--- config.mk ---
export PLATFORM = ihp-sg13g2
export DESIGN_NAME = spi_adc_sampler
export DESIGN_NICKNAME = d
export VERILOG_FILES = /design/src/rtl/spi_adc_sampler.sv
export SDC_FILE = /design/constraint.sdc
export NUM_CORES = 1
export LEC_CHECK = 0
export BUFFER_PORTS_ARGS = -buffer_cell sg13g2_buf_2
export CORE_MARGIN = 18
export CORE_UTILIZATION = 53
export CTS_BUF_LIST = sg13g2_buf_16
export CTS_CLUSTER_SIZE = 6
export DETAILED_ROUTE_END_ITERATION = 10
export GPL_ROUTABILITY_DRIVEN = 1
export PLACE_DENSITY = 0.87
export SYNTH_ARGS = -nofsm -noshare
export SYNTH_HDL_FRONTEND = slang
export SYNTH_SLANG_ARGS = --single-unit
--- constraint.sdc ---
create_clock -name sysclk -period 1.02 [get_ports sysclk]
set_input_delay 0.102 -clock sysclk [delete_from_list [all_inputs] [get_ports sysclk]]
set_output_delay 0.102 -clock sysclk [all_outputs]
set_load 0.05 [all_outputs]
--- src/rtl/spi_adc_sampler.sv ---
// spi_adc_sampler: fixed-rate sample tick driving one MCP3002-style SPI frame per tick.
// Optional macro ADC_CH_SELECT_EN adds ch_sel, latched at frame start as the ODD (channel) bit.
module spi_adc_sampler #(
    parameter int CLK_DIV       = 25,
    parameter int SAMPLE_PERIOD = 5000,
    parameter int ADC_CHANNEL   = 0
) (
    input  logic       sysclk,
    input  logic       rst_n,
`ifdef ADC_CH_SELECT_EN
    input  logic       ch_sel,
`endif
    output logic       adc_cs_n,
    output logic       adc_sck,
    output logic       adc_mosi,
    input  logic       adc_miso,
    output logic [9:0] data_out,
    output logic       data_valid
);

    typedef enum logic [1:0] {IDLE, SETUP, SHIFT, DONE} state_t;

    localparam int TW = (SAMPLE_PERIOD > 1) ? $clog2(SAMPLE_PERIOD) : 1;
    localparam int DW = $clog2(CLK_DIV + 1);
    localparam logic [TW-1:0] TICK_LAST = TW'(SAMPLE_PERIOD - 1);
    localparam logic [DW-1:0] DIV_LAST  = DW'(CLK_DIV - 1);

    state_t          state;
    logic [TW-1:0]   tmr;
    logic            tick;
    logic [DW-1:0]   div_cnt;
    logic [3:0]      bit_cnt;
    logic [9:0]      shreg;
    logic            odd_bit;
    logic            div_end;
    logic            cap_en;

    assign tick    = (tmr == TICK_LAST);
    assign div_end = (div_cnt == DIV_LAST);
    // The rising edge that ends low phase k opens period k+1; periods 5..14 carry D9..D0.
    assign cap_en  = (bit_cnt >= 4'd4) && (bit_cnt <= 4'd13);

    always_ff @(posedge sysclk or negedge rst_n) begin
        if (!rst_n) begin
            tmr <= '0;
        end else if (tick) begin
            tmr <= '0;
        end else begin
            tmr <= tmr + TW'(1);
        end
    end

`ifdef ADC_CH_SELECT_EN
    logic ch_lat;

    always_ff @(posedge sysclk or negedge rst_n) begin
        if (!rst_n) begin
            ch_lat <= 1'b0;
        end else if (state == IDLE && tick) begin
            ch_lat <= ch_sel;
        end
    end

    assign odd_bit = ch_lat;
`else
    localparam logic ODD_FIXED = 1'((ADC_CHANNEL % 2) != 0);

    assign odd_bit = ODD_FIXED;
`endif

    // Command per SCK period: start, SGL/DIFF, ODD, MSBF, then zeros.
    function automatic logic cmd_bit(input logic [4:0] k, input logic odd);
        case (k)
            5'd0, 5'd1, 5'd3: cmd_bit = 1'b1;
            5'd2:             cmd_bit = odd;
            default:          cmd_bit = 1'b0;
        endcase
    endfunction

    always_ff @(posedge sysclk or negedge rst_n) begin
        if (!rst_n) begin
            state      <= IDLE;
            adc_cs_n   <= 1'b1;
            adc_sck    <= 1'b0;
            adc_mosi   <= 1'b0;
            data_out   <= '0;
            data_valid <= 1'b0;
            div_cnt    <= '0;
            bit_cnt    <= '0;
            shreg      <= '0;
        end else begin
            case (state)
                IDLE: begin
                    data_valid <= 1'b0;
                    adc_cs_n   <= 1'b1;
                    adc_sck    <= 1'b0;
                    if (tick) begin
                        state    <= SETUP;
                        adc_cs_n <= 1'b0;
                        adc_mosi <= cmd_bit(5'd0, odd_bit);
                        div_cnt  <= '0;
                        bit_cnt  <= '0;
                    end
                end
                SETUP: begin
                    if (div_end) begin
                        state   <= SHIFT;
                        adc_sck <= 1'b1;
                        div_cnt <= '0;
                    end else begin
                        div_cnt <= div_cnt + DW'(1);
                    end
                end
                SHIFT: begin
                    if (!div_end) begin
                        div_cnt <= div_cnt + DW'(1);
                    end else begin
                        div_cnt <= '0;
                        if (adc_sck) begin
                            adc_sck  <= 1'b0;
                            adc_mosi <= cmd_bit({1'b0, bit_cnt} + 5'd1, odd_bit);
                        end else if (bit_cnt == 4'd15) begin
                            state      <= DONE;
                            adc_cs_n   <= 1'b1;
                            adc_mosi   <= 1'b0;
                            data_out   <= shreg;
                            data_valid <= 1'b1;
                        end else begin
                            bit_cnt <= bit_cnt + 4'd1;
                            adc_sck <= 1'b1;
                            if (cap_en) begin
                                shreg <= {shreg[8:0], adc_miso};
                            end
                        end
                    end
                end
                DONE: begin
                    data_valid <= 1'b0;
                    state      <= IDLE;
                end
                default: begin
                    state      <= IDLE;
                    adc_cs_n   <= 1'b1;
                    adc_sck    <= 1'b0;
                    data_valid <= 1'b0;
                end
            endcase
        end
    end

endmodule

--- ihp-sg13g2_excerpts/config.mk ---
# Some lines of ihp-sg13g2/config.mk
# A value set with ?= is a default, which the design's own settings replace.
export DONT_USE_CELLS += \
sg13g2_lgcp_1 \
sg13g2_sighold \
sg13g2_slgcp_1 \
sg13g2_dfrbp_2
export IO_PLACER_V ?= Metal2
export IO_PLACER_H ?= Metal3
export CORE_MARGIN ?= 17.5
export PLACE_DENSITY ?= 0.65
export MIN_ROUTING_LAYER    ?= Metal2
export MAX_ROUTING_LAYER    ?= Metal5
--- ihp-sg13g2_excerpts/tech.lef ---
# Some lines of ihp-sg13g2/lef/sg13g2_tech.lef
LAYER Metal2
  TYPE ROUTING ;
  DIRECTION VERTICAL ;
  PITCH 0.48 ;
  WIDTH 0.20 ;
END Metal2
LAYER Metal3
  TYPE ROUTING ;
  DIRECTION HORIZONTAL ;
  PITCH 0.42 ;
  WIDTH 0.20 ;
END Metal3
LAYER Metal4
  TYPE ROUTING ;
  DIRECTION VERTICAL ;
  PITCH 0.48 ;
  WIDTH 0.20 ;
END Metal4
LAYER Metal5
  TYPE ROUTING ;
  DIRECTION HORIZONTAL ;
  PITCH 0.42 ;
  WIDTH 0.20 ;
END Metal5
# Some lines of ihp-sg13g2/lef/sg13g2_stdcell.lef
SITE CoreSite
  CLASS CORE ;
  SIZE 0.48 BY 3.78 ;
END CoreSite
--- ihp-sg13g2_excerpts/setRC.tcl ---
# Some lines of ihp-sg13g2/setRC.tcl
# Resistance in kohm and capacitance in pF, per um of wire. Final timing uses extracted values instead.
set_layer_rc -layer Metal2 -resistance 2.53519E-03 -capacitance 1.69121E-04
set_layer_rc -layer Metal3 -resistance 1.54329E-03 -capacitance 1.82832E-04
set_layer_rc -layer Metal4 -resistance 6.31424E-04 -capacitance 1.66454E-04
set_layer_rc -layer Metal5 -resistance 6.84051E-04 -capacitance 8.57431E-05
set_wire_rc -signal -resistance 2.07259E-03 -capacitance 1.73072E-04
set_wire_rc -clock -resistance 2.48603E-03 -capacitance 1.44812E-04
--- ihp-sg13g2_excerpts/cells.lib ---
/* Parts of the Liberty data used for synthesis and timing (excerpt, values as in the source).
   Cells: for some kinds of gate, the type with the most total area after synthesis of the first
   run. Some cells of the worst setup path after layout of the first run are included. Some of that
   path's arcs have their delay table, in full. Where several tables fit an arc's edges, the slowest
   sets its delay; tables that set no delay on this path are left out. Other cells, attributes and
   tables are omitted. */
/* ihp-sg13g2/lib/sg13g2_stdcell_typ_1p20V_25C.lib */
library (sg13g2_stdcell_typ_1p20V_25C) {
  delay_model : table_lookup;
  capacitive_load_unit (1,pf);
  leakage_power_unit : "1pW";
  time_unit : "1ns";
  voltage_unit : "1V";
  nom_temperature : 25;
  nom_voltage : 1.2;
  operating_conditions (sg13g2_stdcell_typ_1p20V_25C) {
    process : 1;
    temperature : 25;
    voltage : 1.2;
  }
  lu_table_template (TIMING_DELAY_7x7ds1) {
    variable_1 : input_net_transition;
    variable_2 : total_output_net_capacitance;
  }
  cell (sg13g2_a21o_1) {
    area : 12.7008;
    pin (X) {
      direction : "output";
      function : "((A1*A2)+B1)";
      timing () {
        related_pin : "B1";
        timing_sense : positive_unate;
        timing_type : combinational;
        when : "(A1 * !A2)";
        cell_fall (TIMING_DELAY_7x7ds1) {
          index_1 ("0.0186, 0.0966, 0.174, 0.3294, 0.6408, 1.263, 2.5074");
          index_2 ("0.001, 0.0234, 0.039, 0.0648, 0.108, 0.18, 0.3");
          values ( \
            "0.0901402, 0.154753, 0.190701, 0.248833, 0.345181, 0.505336, 0.771759", \
            "0.12255, 0.187535, 0.223801, 0.282021, 0.378277, 0.538487, 0.805015", \
            "0.146158, 0.212662, 0.249121, 0.307515, 0.404032, 0.564307, 0.83072", \
            "0.180788, 0.24963, 0.286374, 0.344934, 0.441959, 0.602351, 0.869126", \
            "0.228856, 0.303456, 0.340949, 0.39918, 0.496167, 0.656833, 0.923722", \
            "0.291131, 0.376099, 0.414691, 0.472539, 0.569275, 0.729958, 0.997325", \
            "0.370661, 0.475097, 0.517637, 0.578478, 0.676273, 0.835808, 1.10286" \
          );
        }
      }
    }
    pin (A1) {
      direction : "input";
      capacitance : 0.00271758;
    }
    pin (A2) {
      direction : "input";
      capacitance : 0.00280734;
    }
    pin (B1) {
      direction : "input";
      capacitance : 0.00263163;
    }
  }
  cell (sg13g2_buf_2) {
    area : 9.072;
    pin (X) {
      direction : "output";
      function : "A";
      timing () {
        related_pin : "A";
        timing_sense : positive_unate;
        timing_type : combinational;
        cell_rise (TIMING_DELAY_7x7ds1) {
          index_1 ("0.0186, 0.0966, 0.174, 0.3294, 0.6408, 1.263, 2.5074");
          index_2 ("0.001, 0.0468, 0.078, 0.1296, 0.216, 0.36, 0.6");
          values ( \
            "0.0560683, 0.126202, 0.169967, 0.241918, 0.362315, 0.562233, 0.895548", \
            "0.0935084, 0.164723, 0.20844, 0.280341, 0.400506, 0.601202, 0.934418", \
            "0.117733, 0.190429, 0.234213, 0.306203, 0.42641, 0.626761, 0.960431", \
            "0.152792, 0.229717, 0.272788, 0.344359, 0.46425, 0.664215, 0.997503", \
            "0.200937, 0.287749, 0.330368, 0.401223, 0.520785, 0.719891, 1.05289", \
            "0.26609, 0.368462, 0.411913, 0.48229, 0.601108, 0.800279, 1.13212", \
            "0.354724, 0.48041, 0.528316, 0.600564, 0.719995, 0.917843, 1.24889" \
          );
        }
      }
    }
    pin (A) {
      direction : "input";
      capacitance : 0.00261926;
    }
  }
  cell (sg13g2_dfrbpq_1) {
    area : 48.9888;
    cell_leakage_power : 510.516;
    pin (Q) {
      direction : "output";
      function : "IQ";
    }
    pin (CLK) {
      direction : "input";
      capacitance : 0.00276968;
    }
    pin (D) {
      direction : "input";
      capacitance : 0.00141962;
    }
    pin (RESET_B) {
      direction : "input";
      capacitance : 0.00508666;
    }
    ff (IQ,IQN) {
      clear : "RESET_B'";
      clocked_on : "CLK";
      next_state : "D";
    }
  }
  cell (sg13g2_mux2_1) {
    area : 18.144;
    cell_leakage_power : 246.339;
    pin (X) {
      direction : "output";
      function : "(!S*A0)+(S*A1)";
    }
    pin (A0) {
      direction : "input";
      capacitance : 0.00278055;
    }
    pin (A1) {
      direction : "input";
      capacitance : 0.00288461;
    }
    pin (S) {
      direction : "input";
      capacitance : 0.00505031;
    }
  }
  cell (sg13g2_nand3b_1) {
    area : 12.7008;
    pin (Y) {
      direction : "output";
      function : "!(!A_N*B*C)";
      timing () {
        related_pin : "A_N";
        timing_sense : positive_unate;
        timing_type : combinational;
        cell_fall (TIMING_DELAY_7x7ds1) {
          index_1 ("0.0186, 0.0966, 0.174, 0.3294, 0.6408, 1.263, 2.5074");
          index_2 ("0.001, 0.0234, 0.039, 0.0648, 0.108, 0.18, 0.3");
          values ( \
            "0.0761481, 0.214057, 0.307378, 0.461502, 0.71923, 1.14883, 1.86472", \
            "0.107709, 0.245637, 0.339225, 0.493611, 0.751407, 1.18122, 1.89755", \
            "0.127132, 0.265134, 0.35891, 0.513288, 0.772956, 1.2013, 1.91731", \
            "0.155041, 0.292877, 0.386609, 0.541097, 0.799201, 1.22905, 1.94541", \
            "0.192686, 0.330485, 0.424028, 0.578499, 0.836764, 1.26663, 1.98261", \
            "0.239366, 0.381156, 0.473999, 0.627672, 0.88559, 1.31557, 2.03175", \
            "0.293573, 0.447047, 0.540555, 0.693723, 0.950757, 1.38022, 2.09688" \
          );
        }
      }
    }
    pin (A_N) {
      direction : "input";
      capacitance : 0.00222256;
    }
    pin (B) {
      direction : "input";
      capacitance : 0.00297309;
    }
    pin (C) {
      direction : "input";
      capacitance : 0.00298984;
    }
  }
  cell (sg13g2_xnor2_1) {
    area : 14.5152;
    cell_leakage_power : 194.767;
    pin (Y) {
      direction : "output";
      function : "!(A^B)";
    }
    pin (A) {
      direction : "input";
      capacitance : 0.00562179;
    }
    pin (B) {
      direction : "input";
      capacitance : 0.00508831;
    }
  }
}
The excerpt's cells in the synthesized netlist of the first run
Instances and area: dfrbpq_1 (count 48, total area 2351.5 sq um); mux2_1 (count 22, total area 399.2 sq um); xnor2_1 (count 9, total area 130.6 sq um); a21o_1 (count 3, total area 38.1 sq um); nand3b_1 (count 2, total area 25.4 sq um); buf_2 (count 2, total area 18.1 sq um); other types (23) (count 114, total area 1139.4 sq um); all cells (count 200, total area 4102.4 sq um).

Cell delays on the worst setup path of the routed design of the first run
With extracted wires. A load is pins plus wire; the timer also models wire resistance, so a delay can differ from the table's value at that load.

Kind: reg2reg. Clock arrival at the launching flip-flop: 0.1590 ns.

Arc by arc: dfrbpq_2 (timing arc CLK to Q, edge in and out rise to fall, wire delay to the input 0.0000 ns, slew at the input 0.0214 ns, fanout 2, load capacitance 0.0061 pF, cell delay 0.1751 ns); nand3b_1 (timing arc A_N to Y, edge in and out fall to fall, wire delay to the input 0.0001 ns, slew at the input 0.0241 ns, fanout 2, load capacitance 0.0070 pF, cell delay 0.1150 ns); buf_1 (timing arc A to X, edge in and out fall to fall, wire delay to the input 0.0001 ns, slew at the input 0.0832 ns, fanout 1, load capacitance 0.0038 pF, cell delay 0.0869 ns); buf_2 (timing arc A to X, edge in and out fall to fall, wire delay to the input 0.0000 ns, slew at the input 0.0240 ns, fanout 2, load capacitance 0.0184 pF, cell delay 0.0867 ns); nor4_2 (timing arc D to Y, edge in and out fall to rise, wire delay to the input 0.0003 ns, slew at the input 0.0400 ns, fanout 1, load capacitance 0.0055 pF, cell delay 0.0960 ns); buf_2 (timing arc A to X, edge in and out rise to rise, wire delay to the input 0.0000 ns, slew at the input 0.1118 ns, fanout 7, load capacitance 0.0402 pF, cell delay 0.1589 ns); a221oi_1 (timing arc A1 to Y, edge in and out rise to fall, wire delay to the input 0.0012 ns, slew at the input 0.0920 ns, fanout 1, load capacitance 0.0098 pF, cell delay 0.1270 ns); a21o_1 (timing arc B1 to X, edge in and out fall to fall, wire delay to the input 0.0002 ns, slew at the input 0.1233 ns, fanout 1, load capacitance 0.0031 pF, cell delay 0.1369 ns).

Arrival: 1.1434 ns. Data required time: 1.0650 ns. Path slack: -0.0785 ns.

==> results.md, run 1 <==
* Failing checks: negative setup slack
* Residual DRC at 0
* Metal3 wire len at 2.78 mm
* Count of buffers from port buffering at 16
* Syn Nets at 203
* DRT Pass-1 Iters at 4
* Placeable Area at 0.00760 mm2
* Starting Density at 54.0%
* PnR worst setup slack at -0.0785 ns
* Cell area reported after detailed placement at 0.00455 mm2
* Ratio of routed vias to standard cells at 6.46
* Die Ht at 124 um
* Max Cap Viol at 0
* Cell area after technology mapping at 0.00410 mm2
* Worst slack at placement at -0.102 ns
* Simple-gate area share of the yosys netlist at 18.2%
* Synthesized-area fraction occupied by ao, oa, aoi and oai cells at 6.32%
* Overall power of the completed layout at 4.45 mW
* Vias in the first global route at 1,725
* Via Count at 1,815
* Slew at the pin with the worst max-slew slack at 0.294 ns
* GP Congestion at 0.457
* Leftover overflow at the end of global routing at 0
* Number of distinct standard cells referenced by the synthesized netlist at 29
* Share of post-route cells with drive strength above 1 at 23.5%
* Post-detailed-placement half-perimeter wirelength at 4.67 mm
* Final ANT Viol Nets at 0
* Peak fanout along the critical path at 7
* Master cell of the clock root buffer: sg13g2_buf_16
* Register area share after synthesis at 57.3%
* Type of the worst min-delay path: primary input to flop
* Critical Path RT at 1.06 ns
* Mux contribution to synthesized area at 9.73%
* Share of the clock period used by the worst path at 108%
* Pins over their fanout limit at 0
* Number of hold violations in the final report at 0
* Finished Cell Area at 0.00520 mm2
* Path type of the worst setup path: flop to flop
* Number of fillers in the final layout at 309
* DRT Metal2 WL at 3.91 mm
* Normalized max-slew margin at 88.3%
* Average wire per standard cell at 25.0 um
* Leakage at 194 nW
* Cell count after synthesis at 200
* Fmax at 0.910 GHz
* Dominant combinational cell family by area after synthesis: simple AND/OR/NAND/NOR gates
* Final net count at 279
* Skew final at 0.00246 ns
* Worst EP arrival at 1.14 ns
* Peak supply drop at 4.87 mV
* Count of warnings emitted by yosys at 1
* Die outline width at 124 um
* Total wirelength of the detailed-routed design at 7.03 mm
* I/O pin count at 17
* Clock sink count at 48
* Final Max Slew Viols at 0
* Share of the core filled with cells at 68.4%
* H-tree depth at 3
* 1st-iter DRT viols at 120
* Worst-case clock buffer depth at 2
* Minimum clock period at 1.10 ns
* Outcome: finished with violations
* Clock slew seen by the registers of the worst setup and hold paths at 0.02 ns
* Avg Cell Area, Syn at 20.5 um2
* Std-Cell Rows at 23
* TritonCTS clock tree: done
* Overall global routing resource usage at 6.02%
* Critical Path Source Type: flop
* Pin count of the biggest net entering global routing at 9
* Tightest hold margin at 0.130 ns
* Area growth from synthesis to layout at 26.7%
* Unrepaired setup endpoints after global routing: yes
* Total setup violations reported at the end of the flow at 25
* Power density relative to cell area at 856 mW/mm2
* Routed length on Metal4 at 341 um
* First-pass GRT wire length at 10.6 mm
* CTS Buf Count at 9
* Die area at 0.0154 mm2
* XOR/XNOR share of the synthesized area at 4.60%
* Clock network latency to the later pin of the worst-skew pair at 0.16 ns
* N_taps at 0
* Number of antenna diodes at 0
* Antenna violations before repair at 0
* Total of flip-flops plus latches after synthesis at 48
* Endpoint kind of the worst setup timing path: flop
## path summary, 6_finish.rpt
| kind | from | end | slack, ns | cells after the start |
|---|---|---|---|---|
| max | div_cnt[0] | bit_cnt[0] | -0.08 | 7 |
| min | adc_miso | shreg[0] | 0.13 | 2 |
| max reg2reg | div_cnt[0] | bit_cnt[0] | -0.08 | 7 |
| min reg2reg | tmr[11] | tmr[11] | 0.31 | 1 |
| max in group asynchronous | rst_n | data_valid | 0.53 | 2 |
| min in group asynchronous | rst_n | tmr[3] | 0.19 | 1 |
## worst max-delay path: stages, from the launching register on
cell             delay, ns
sg13g2_dfrbpq_2       0.18
sg13g2_nand3b_1       0.12
sg13g2_buf_1          0.09
sg13g2_buf_2          0.09
sg13g2_nor4_2         0.10
sg13g2_buf_2          0.16
sg13g2_a221oi_1       0.13
sg13g2_a21o_1         0.14
## logic make-up (layout without fill, tap and decap cells)
| kind of cell | count (synthesis) | after routing |
|---|---|---|
| DFF | 48 | 48 |
| AOI/OAI and AO/OA | 25 | 25 |
| and+or+nand+nor | 75 | 75 |
| xor gates and xnor gates | 13 | 13 |
| buffers and inverters | 17 | 98 |
| muxes | 22 | 22 |
## where the power goes
part           internal [mW]  switching [mW]
clock network           1.30           0.573
registers               2.54               0
logic                 0.0105          0.0252
## synth_stat cells
cell             instances  area share [%]
sg13g2_nand2_1           7             1.2
sg13g2_a21o_1            3            0.93
sg13g2_mux2_1           22             9.7
sg13g2_a221oi_1          4             1.4
sg13g2_nand2b_1          2            0.44
sg13g2_nand3b_1          2            0.62
sg13g2_and2_1            7             1.5
sg13g2_xor2_1            4             1.4
sg13g2_nand2b_2          1            0.35
sg13g2_nor2_1           14             2.5
sg13g2_and3_1            3            0.93
sg13g2_or4_1             1            0.35
sg13g2_dfrbpq_1         48              57
sg13g2_nor3_1            6             1.3
sg13g2_buf_4             2            0.71
sg13g2_nor4_1            3            0.80
sg13g2_nor2b_1           1            0.22
sg13g2_nor4_2            3             1.6
sg13g2_or2_1             3            0.66
sg13g2_xnor2_1           9             3.2
sg13g2_o21ai_1          11             2.4
sg13g2_and4_1            4             1.4
sg13g2_a21oi_1           7             1.5
sg13g2_buf_2             2            0.44
sg13g2_nand3_1          12             2.7
sg13g2_nand4_1           6             1.6
sg13g2_buf_1             1            0.18
sg13g2_inv_1            10             1.3
sg13g2_buf_8             2             1.1
## through the flow
step                      cells  setup TNS (ns)
final                       281          -0.725
after detailed placement    256           -1.37
after floorplan             200           -1.46
after CTS                   274          -0.880
after global placement      256          -0.701
after global routing        281           -2.31
## state kept, by name, indices dropped and copies added (netlist names)
name,cells
tmr,13
data_out,10
shreg,10
div_cnt,5
bit_cnt,4
state,2
adc_cs_n,1
adc_mosi,1
adc_sck,1
data_valid,1
## what timing repair did
| item | 4_1_cts | 5_1_grt |
|---|---|---|
| hold endpoints to repair | 0 | 0 |
| resized for setup | 1 | 24 |
| setup buffers | 2 | 7 |
| endpoints found under the setup margin | 26 | 39 |
| pin swaps | 5 | 20 |
| hold buffers | 0 | 0 |
## final cells by class
class                           instances  area (um2)  area share (%)
Clock inverter                          7        38.1           0.733
Timing Repair Buffer                   72         664            12.8
Inverter                               10        54.4            1.05
Sequential cell                        48        2360            45.5
Multi-Input combinational cell        135        1670            32.1
Clock buffer                            9         408            7.86
## routing by layer
| layer | vias up | share of wire [%] | GRT usage (%) |
|---|---|---|---|
| Metal1 | 912 | - | - |
| Metal2 | 829 | 56 | 16.7 |
| Metal3 | 74 | 40 | 8.44 |
| Metal4 | 0 | 4.9 | 0 |
| Metal5 | - | 0 | 0 |
## cells in the final DEF (no fill, tap or decap), types with 4 or more instances in the layout
master,n
sg13g2_dfrbpq_1,42
sg13g2_buf_1,37
sg13g2_buf_2,29
sg13g2_mux2_1,22
sg13g2_inv_1,17
sg13g2_nand3_1,12
sg13g2_nor2_1,11
sg13g2_o21ai_1,11
sg13g2_xnor2_1,9
sg13g2_buf_16,9
sg13g2_and2_1,7
sg13g2_nand2_1,7
sg13g2_nand4_1,6
sg13g2_nor3_2,6
sg13g2_a21oi_1,6
sg13g2_dfrbpq_2,6
sg13g2_buf_8,5
sg13g2_xor2_1,4
sg13g2_nor4_2,4
sg13g2_and4_1,4
sg13g2_a221oi_1,4
Power figures use the tool's default switching activity.
==> run 2, diff against run 1 <==
Settings changed: CORE_MARGIN 18 to 22, CORE_UTILIZATION 53 to 55, SETUP_SLACK_MARGIN from default to 0.3.
Clock period 1.02 ns to 1.1 ns, I/O delays scaled along.
==> run 2 against run 1 <==
The flow still finishes with violations (negative setup slack). Register-to-register slack improved by 0.04 ns. Design area up 2.3%. Global-route usage up 0.38 points. Clock power shrank 7%. Setup slack gained 0.035 ns. Non-clock buffer count up 6. Maximum frequency fell by 3.9%. Cell count rose by 2.1%. Die area grew 11%. Critical path type unchanged.
==> results.md, run 2 (synthesized netlist as in run 1, its figures left out) <==
* Total wirelength of the detailed-routed design at 8.12 mm (+15%)
* Final ANT Viol Nets at 0 (unchanged)
* Leftover overflow at the end of global routing at 0 (unchanged)
* Power share of the clock group at 42.1% (about the same)
* Unrepaired setup endpoints after global routing: yes
* Launch point of the worst reg-to-reg path: div_cnt[4]
* Final net count at 285 (+2.2%)
* Most common library cell in the layout ignoring fill and taps: sg13g2_buf_1
* Internal power of the cells at 3.57 mW (-7.2%)
* Residual DRC at 0 (unchanged)
* P_sw at 559 uW (-6.5%)
* Largest register FFs at 13 (unchanged)
* I/O pin count at 17 (unchanged)
* Critical Path Source Type: flop
* GP Congestion at 0.488 (+6.9%)
* Combinational group share of total power at 0.9% (about the same)
* Peak supply drop at 11.6 mV (+140%)
* Most frequent cells in the layout: sg13g2_buf_1 (36), sg13g2_dfrbpq_1 (34), sg13g2_buf_2 (31), sg13g2_mux2_1 (22), sg13g2_inv_1 (17)
* Pins over their fanout limit at 0 (unchanged)
* 1st-iter DRT viols at 131 (+9.2%)
* Die area at 0.0170 mm2 (+11%)
* Skew final at 0.00515 ns (+0.00268 ns)
* TritonCTS clock tree: done
* Overall power of the completed layout at 4.13 mW (-7.1%)
* Worst Hold End: shreg[0]
* Share of the core filled with cells at 74.4% (+6.0 points)
* Tightest hold margin at 0.146 ns (+0.0161 ns)
* Starting Density at 57.4% (+3.4 points)
* Post-detailed-placement half-perimeter wirelength at 4.75 mm (+1.8%)
* Count of buffers from port buffering at 16 (unchanged)
* Die outline width at 130 um (+5.2%)
* Number of hold violations in the final report at 0 (unchanged)
* Cell area reported after detailed placement at 0.00450 mm2 (-1.2%)
* Type of the worst min-delay path: primary input to flop
* Reg-to-reg endpoint: adc_mosi
* Critical Path RT at 1.15 ns (+0.09 ns)
* Pin count of the biggest net entering global routing at 9 (unchanged)
* Vias in the first global route at 1,831 (+6.1%)
* Clock sink count at 48 (unchanged)
* Worst-case clock buffer depth at 2 (unchanged)
* Top register by number of flip-flops: tmr
* Biggest regs: tmr x13, data_out x10, shreg x10
* R2r setup slk at -0.04 ns (+0.04 ns)
* Finished Cell Area at 0.00532 mm2 (+2.3%)
* Total setup violations reported at the end of the flow at 12 (-52%)
* Ratio of routed vias to standard cells at 6.55 (+1.4%)
* N_taps at 0 (unchanged)
* FF-to-FF path depth at 6 (-1)
* Number of antenna diodes at 0 (unchanged)
* Library cell contributing the largest single delay on the critical path: sg13g2_dfrbpq_2
* Peak fanout along the critical path at 8 (+1)
* Max Cap Viol at 0 (unchanged)
* Worst EP arrival at 1.19 ns (+0.05 ns)
* H-tree depth at 3 (unchanged)
* Placeable Area at 0.00715 mm2 (-5.9%)
* Power density relative to cell area at 777 mW/mm2 (-9.2%)
* Share of the clock period used by the worst path at 104% (-3.8 points)
* Final Max Slew Viols at 0 (unchanged)
* Average wire per standard cell at 28.3 um (+13%)
* CTS Buf Count at 9 (unchanged)
* Die Ht at 130 um (+5.2%)
* DRT Pass-1 Iters at 4 (unchanged)
* Minimum clock period at 1.14 ns (+0.0446 ns)
* Area growth from synthesis to layout at 29.6%
* Endpoint kind of the worst setup timing path: flop
* Hold Crit Depth at 2 (unchanged)
* Fmax at 0.875 GHz (-3.9%)
* Antenna violations before repair at 0 (unchanged)
* Std-Cell Rows at 22 (-4.3%)
* Leakage at 161 nW (-17%)
* Share of post-route cells with drive strength above 1 at 29.3% (+5.8 points)
* Outcome: finished with violations
* Overall global routing resource usage at 6.40% (+0.38 points)
* Switching share of power at 13.5% (+0.081 points)
* Total Neg Setup Slack at -0.273 ns (+0.452 ns)
* PnR worst setup slack at -0.0431 ns (+0.0354 ns)
* Normalized max-slew margin at 89.0% (+0.76 points)
* Critical Path, Cell by Cell: nand3b_1 -> or2_1 -> buf_1 -> buf_8 -> nor3_1 -> mux2_1
* First-pass GRT wire length at 12.1 mm (+14%)
* Part of the power in registers at 57.0% (about the same)
* Launch point of the worst hold path: adc_miso
* Path type of the worst setup path: flop to flop
* Failing checks: negative setup slack
* Via Count at 1,880 (+3.6%)
* Clock network latency to the later pin of the worst-skew pair at 0.16 ns (about the same)
* Clock slew seen by the registers of the worst setup and hold paths at 0.02 ns (about the same)
* Max stage delay on crit path at 0.19 ns (about the same)
* Master cell of the clock root buffer: sg13g2_buf_16
* Slew at the pin with the worst max-slew slack at 0.275 ns (-0.0191 ns)
* # hold bufs at CTS at 0 (unchanged)
run 2: metal layers:
metal	global-route usage, %	vias to the layer above	wire, um
Metal1	-	919	-
Metal2	18.0	890	4630
Metal3	8.56	69	3120
Metal4	0.352	2	360
Metal5	0	-	7
run 2: worst max path at each step:
stage | from | endpoint | slack, ns | cells past startpoint
floorplan | div_cnt[0] | data_out[0] | -0.01 | 6
global placement | div_cnt[0] | shreg[4] | 0.05 | 5
detailed placement | div_cnt[0] | shreg[5] | 0.02 | 5
CTS | div_cnt[0] | shreg[5] | 0.04 | 5
global route | div_cnt[4] | shreg[5] | -0.09 | 5
finish | div_cnt[4] | adc_mosi | -0.04 | 6
run 2: stage by stage:
step	setup slack, ns	std cells
final	-0.0431	287
after global routing	-0.0947	287
after CTS	0.0416	281
after detailed placement	0.0205	247
after global placement	0.0487	247
after floorplan	-0.0103	200
run 2: layout make-up:
type                    instances  area (um2)
clock buffers                   9         408
fillers                       279        1830
flip-flops and latches         48        2380
multi-input cells             135        1660
clock inverters                 7        38.1
repair buffers                 78         775
inverters                      10        54.4
run 2: critical path: cells and delay by family (launching register included):
kind | cells | cell delay, ns
buf+inv | 2 | 0.19
flops | 1 | 0.19
mux | 1 | 0.19
simple gates | 3 | 0.45
run 2: power groups by stage:
stage / sequential (mW) / clock, mW / combinational [mW]
after floorplan: 2.37 / 0 / 0.0000225
after global placement: 2.37 / 0 / 0.0329
after detailed placement: 2.37 / 0 / 0.0341
after CTS: 2.35 / 1.75 / 0.0354
after global routing: 2.35 / 1.81 / 0.0392
final: 2.35 / 1.74 / 0.0361
run 2: timing repair:
| action | 4_1_cts | 5_1_grt |
|---|---|---|
| endpoints found under the setup margin | 44 | 44 |
| endpoints found under the hold margin | 0 | 0 |
| gates resized for setup | 24 | 14 |
| pin swaps | 16 | 18 |
| setup buffers | 18 | 6 |
==> run 3, diff against run 2 <==
Settings changed: CORE_UTILIZATION 55 to 45, PLACE_DENSITY 0.87 to 0.74.
Clock period 1.1 ns to 1.2 ns, I/O delays scaled along.
==> run 3 against run 2 <==
Design area is 2.9% lower. Cell count is 1.4% lower. Global-route usage is 1.6 points lower. Critical endpoint is now bit_cnt[1]. Clock power decreased by 9.8%. First-iteration DRC count decreased by 58%. Non-clock buffer count fell by 2. The run now ends clean. Critical path depth is the same. Power down 9.0%. Worst hold slack improved by 0.014 ns. Maximum frequency grew 8.6%. Critical path type unchanged. Via count shrank 8.8%. Die area up 14%.
==> results.md, run 3 (synthesized netlist as in run 1, its figures left out) <==
* TritonCTS clock tree: done
* Power share of the clock group at 41.8% (-0.3 points)
* Residual DRC at 0 (unchanged)
* Total Neg Setup Slack at 0 ns (+0.273 ns)
* FF-to-FF path depth at 6 (unchanged)
* Number of antenna diodes at 0 (unchanged)
* Ratio of routed vias to standard cells at 6.06 (-7.5%)
* Pins over their fanout limit at 0 (unchanged)
* Fmax at 0.950 GHz (+8.6%)
* Power density relative to cell area at 728 mW/mm2 (-6.3%)
* Via Count at 1,714 (-8.8%)
* Share of the clock period used by the worst path at 87.7% (-16 points)
* Outcome: finished clean
* Max stage delay on crit path at 0.19 ns (about the same)
* Worst Hold End: shreg[0]
* Biggest regs: tmr x13, data_out x10, shreg x10
* First-pass GRT wire length at 10.4 mm (-14%)
* Std-Cell Rows at 25 (+14%)
* Minimum clock period at 1.05 ns (-0.0902 ns)
* Master cell of the clock root buffer: sg13g2_buf_16
* Starting Density at 45.7% (-12 points)
* Post-detailed-placement half-perimeter wirelength at 4.77 mm (+0.27%)
* Placeable Area at 0.00898 mm2 (+26%)
* Reg-to-reg endpoint: bit_cnt[1]
* Worst EP arrival at 1.09 ns (-0.10 ns)
* Critical Path, Cell by Cell: nand3b_1 -> buf_1 -> nor4_2 -> buf_2 -> and4_1 -> nor3_2
* Cell area reported after detailed placement at 0.00438 mm2 (-2.5%)
* Overall global routing resource usage at 4.76% (-1.6 points)
* Launch point of the worst reg-to-reg path: div_cnt[0]
* Type of the worst min-delay path: primary input to flop
* Antenna violations before repair at 0 (unchanged)
* Pin count of the biggest net entering global routing at 9 (unchanged)
* H-tree depth at 3 (unchanged)
* Largest register FFs at 13 (unchanged)
* Clock slew seen by the registers of the worst setup and hold paths at 0.02 ns (about the same)
* GP Congestion at 0.474 (-2.8%)
* Part of the power in registers at 57.4% (+0.4 points)
* Peak supply drop at 6.51 mV (-44%)
* Final Max Slew Viols at 0 (unchanged)
* Number of hold violations in the final report at 0 (unchanged)
* Total wirelength of the detailed-routed design at 6.63 mm (-18%)
* Critical Path RT at 1.24 ns (+0.09 ns)
* Normalized max-slew margin at 90.2% (+1.2 points)
* Cell family contributing the most delay on the critical path: simple AND/OR/NAND/NOR gates
* Internal power of the cells at 3.27 mW (-8.5%)
* Critical Path Source Type: flop
* Clock network latency to the later pin of the worst-skew pair at 0.16 ns (about the same)
* Combinational group share of total power at 0.8% (about the same)
* Hold Crit Depth at 2 (unchanged)
* Slew at the pin with the worst max-slew slack at 0.245 ns (-0.0292 ns)
* Library cell contributing the largest single delay on the critical path: sg13g2_and4_1
* Final ANT Viol Nets at 0 (unchanged)
* # hold bufs at CTS at 0 (unchanged)
* Leakage at 274 nW (+71%)
* CTS Buf Count at 9 (unchanged)
* DRT Metal2 WL at 3.72 mm (-20%)
* Vias in the first global route at 1,785 (-2.5%)
* Area growth from synthesis to layout at 25.9%
* P_sw at 493 uW (-12%)
* Endpoint kind of the worst setup timing path: flop
* DRT Pass-1 Iters at 4 (unchanged)
* Average wire per standard cell at 23.4 um (-17%)
* Total setup violations reported at the end of the flow at 0 (-12)
* Count of buffers from port buffering at 16 (unchanged)
* I/O pin count at 17 (unchanged)
* Max Cap Viol at 0 (unchanged)
* 1st-iter DRT viols at 55 (-58%)
* Top register by number of flip-flops: tmr
* Switching share of power at 13.1% (-0.43 points)
* N_taps at 0 (unchanged)
* Most common library cell in the layout ignoring fill and taps: sg13g2_buf_1
* Die outline width at 139 um (+7.0%)
* Unrepaired setup endpoints after global routing: yes
* Clock sink count at 48 (unchanged)
* Worst-case clock buffer depth at 2 (unchanged)
* Leftover overflow at the end of global routing at 0 (unchanged)
* Die Ht at 139 um (+7.0%)
* Launch point of the worst hold path: adc_miso
* Metal3 wire len at 2.64 mm (-15%)
* Most frequent cells in the layout: sg13g2_buf_1 (45), sg13g2_dfrbpq_1 (37), sg13g2_buf_2 (27), sg13g2_mux2_1 (22), sg13g2_inv_1 (15)
* Finished Cell Area at 0.00516 mm2 (-2.9%)
* Skew final at 0.00343 ns (-0.00172 ns)
* Number of buffers and inverters on the critical path at 2 (unchanged)
* Routed length on Metal4 at 275 um (-24%)
* Path type of the worst setup path: flop to flop
* Share of post-route cells with drive strength above 1 at 22.6% (-6.7 points)
* Die area at 0.0195 mm2 (+14%)
* Peak fanout along the critical path at 7 (-1)
* Final net count at 283 (-0.70%)
* R2r setup slk at 0.15 ns (+0.19 ns)
[run 3: cell types whose count changed in the layout (fill, tap and decap cells not counted), sizes merged]
cell	change
buf	-2
inv	-2
[run 3: layout make-up]
class / instances / area, um2
clock buffer: 9 / 408
fill: 468 / 3820
timing repair buffer: 76 / 657
multi-input combinational: 135 / 1650
clock inverter: 5 / 27.2
sequential: 48 / 2370
inverter: 10 / 54.4
[run 3: through the flow]
step	hold slack, ns	setup slack [ns]	utilization, %	power [mW]	cells
floorplan	0.217	0.0897	-	2.17	200
global placement	0.273	0.0870	48.8	2.20	239
detailed placement	0.275	0.0539	48.8	2.20	239
CTS	0.152	0.162	56.8	3.78	278
global route	0.150	0.101	57.5	3.83	283
finish	0.160	0.147	57.5	3.76	283
[run 3: power by group through the flow]
stage                     sequential [mW]  combinational (mW)  clock [mW]
after floorplan                      2.17           0.0000221           0
after global placement               2.17              0.0294           0
after detailed placement             2.17              0.0302           0
after CTS                            2.16              0.0304        1.59
after global routing                 2.16              0.0325        1.64
final                                2.16              0.0295        1.57
[run 3: layer usage]
| metal | vias to the layer above | global-route usage [%] | part of all wire (%) |
|---|---|---|---|
| Metal2 | 767 | 12.3 | 56 |
| Metal3 | 31 | 7.21 | 40 |
| Metal4 | 0 | 0.242 | 4.1 |
| Metal5 | - | 0 | 0 |
| Metal1 | 916 | - | - |
[run 3: worst max path at each step]
stage	start	endpoint	slack (ns)	cells past startpoint
5_1_grt	div_cnt[0]	data_out[2]	0.10	5
2_1_floorplan	div_cnt[0]	data_out[0]	0.09	6
6_report	div_cnt[0]	bit_cnt[1]	0.15	6
4_1_cts	div_cnt[0]	shreg[2]	0.16	5
3_3_place_gp	div_cnt[0]	data_out[4]	0.09	5
3_5_place_dp	div_cnt[0]	data_out[5]	0.05	5
[run 3: timing repair]
item                       in CTS  in global routing
pin swaps                      29                 10
setup endpoints to repair      41                 41
gates resized for setup        21                  5
setup buffers                  25                  5
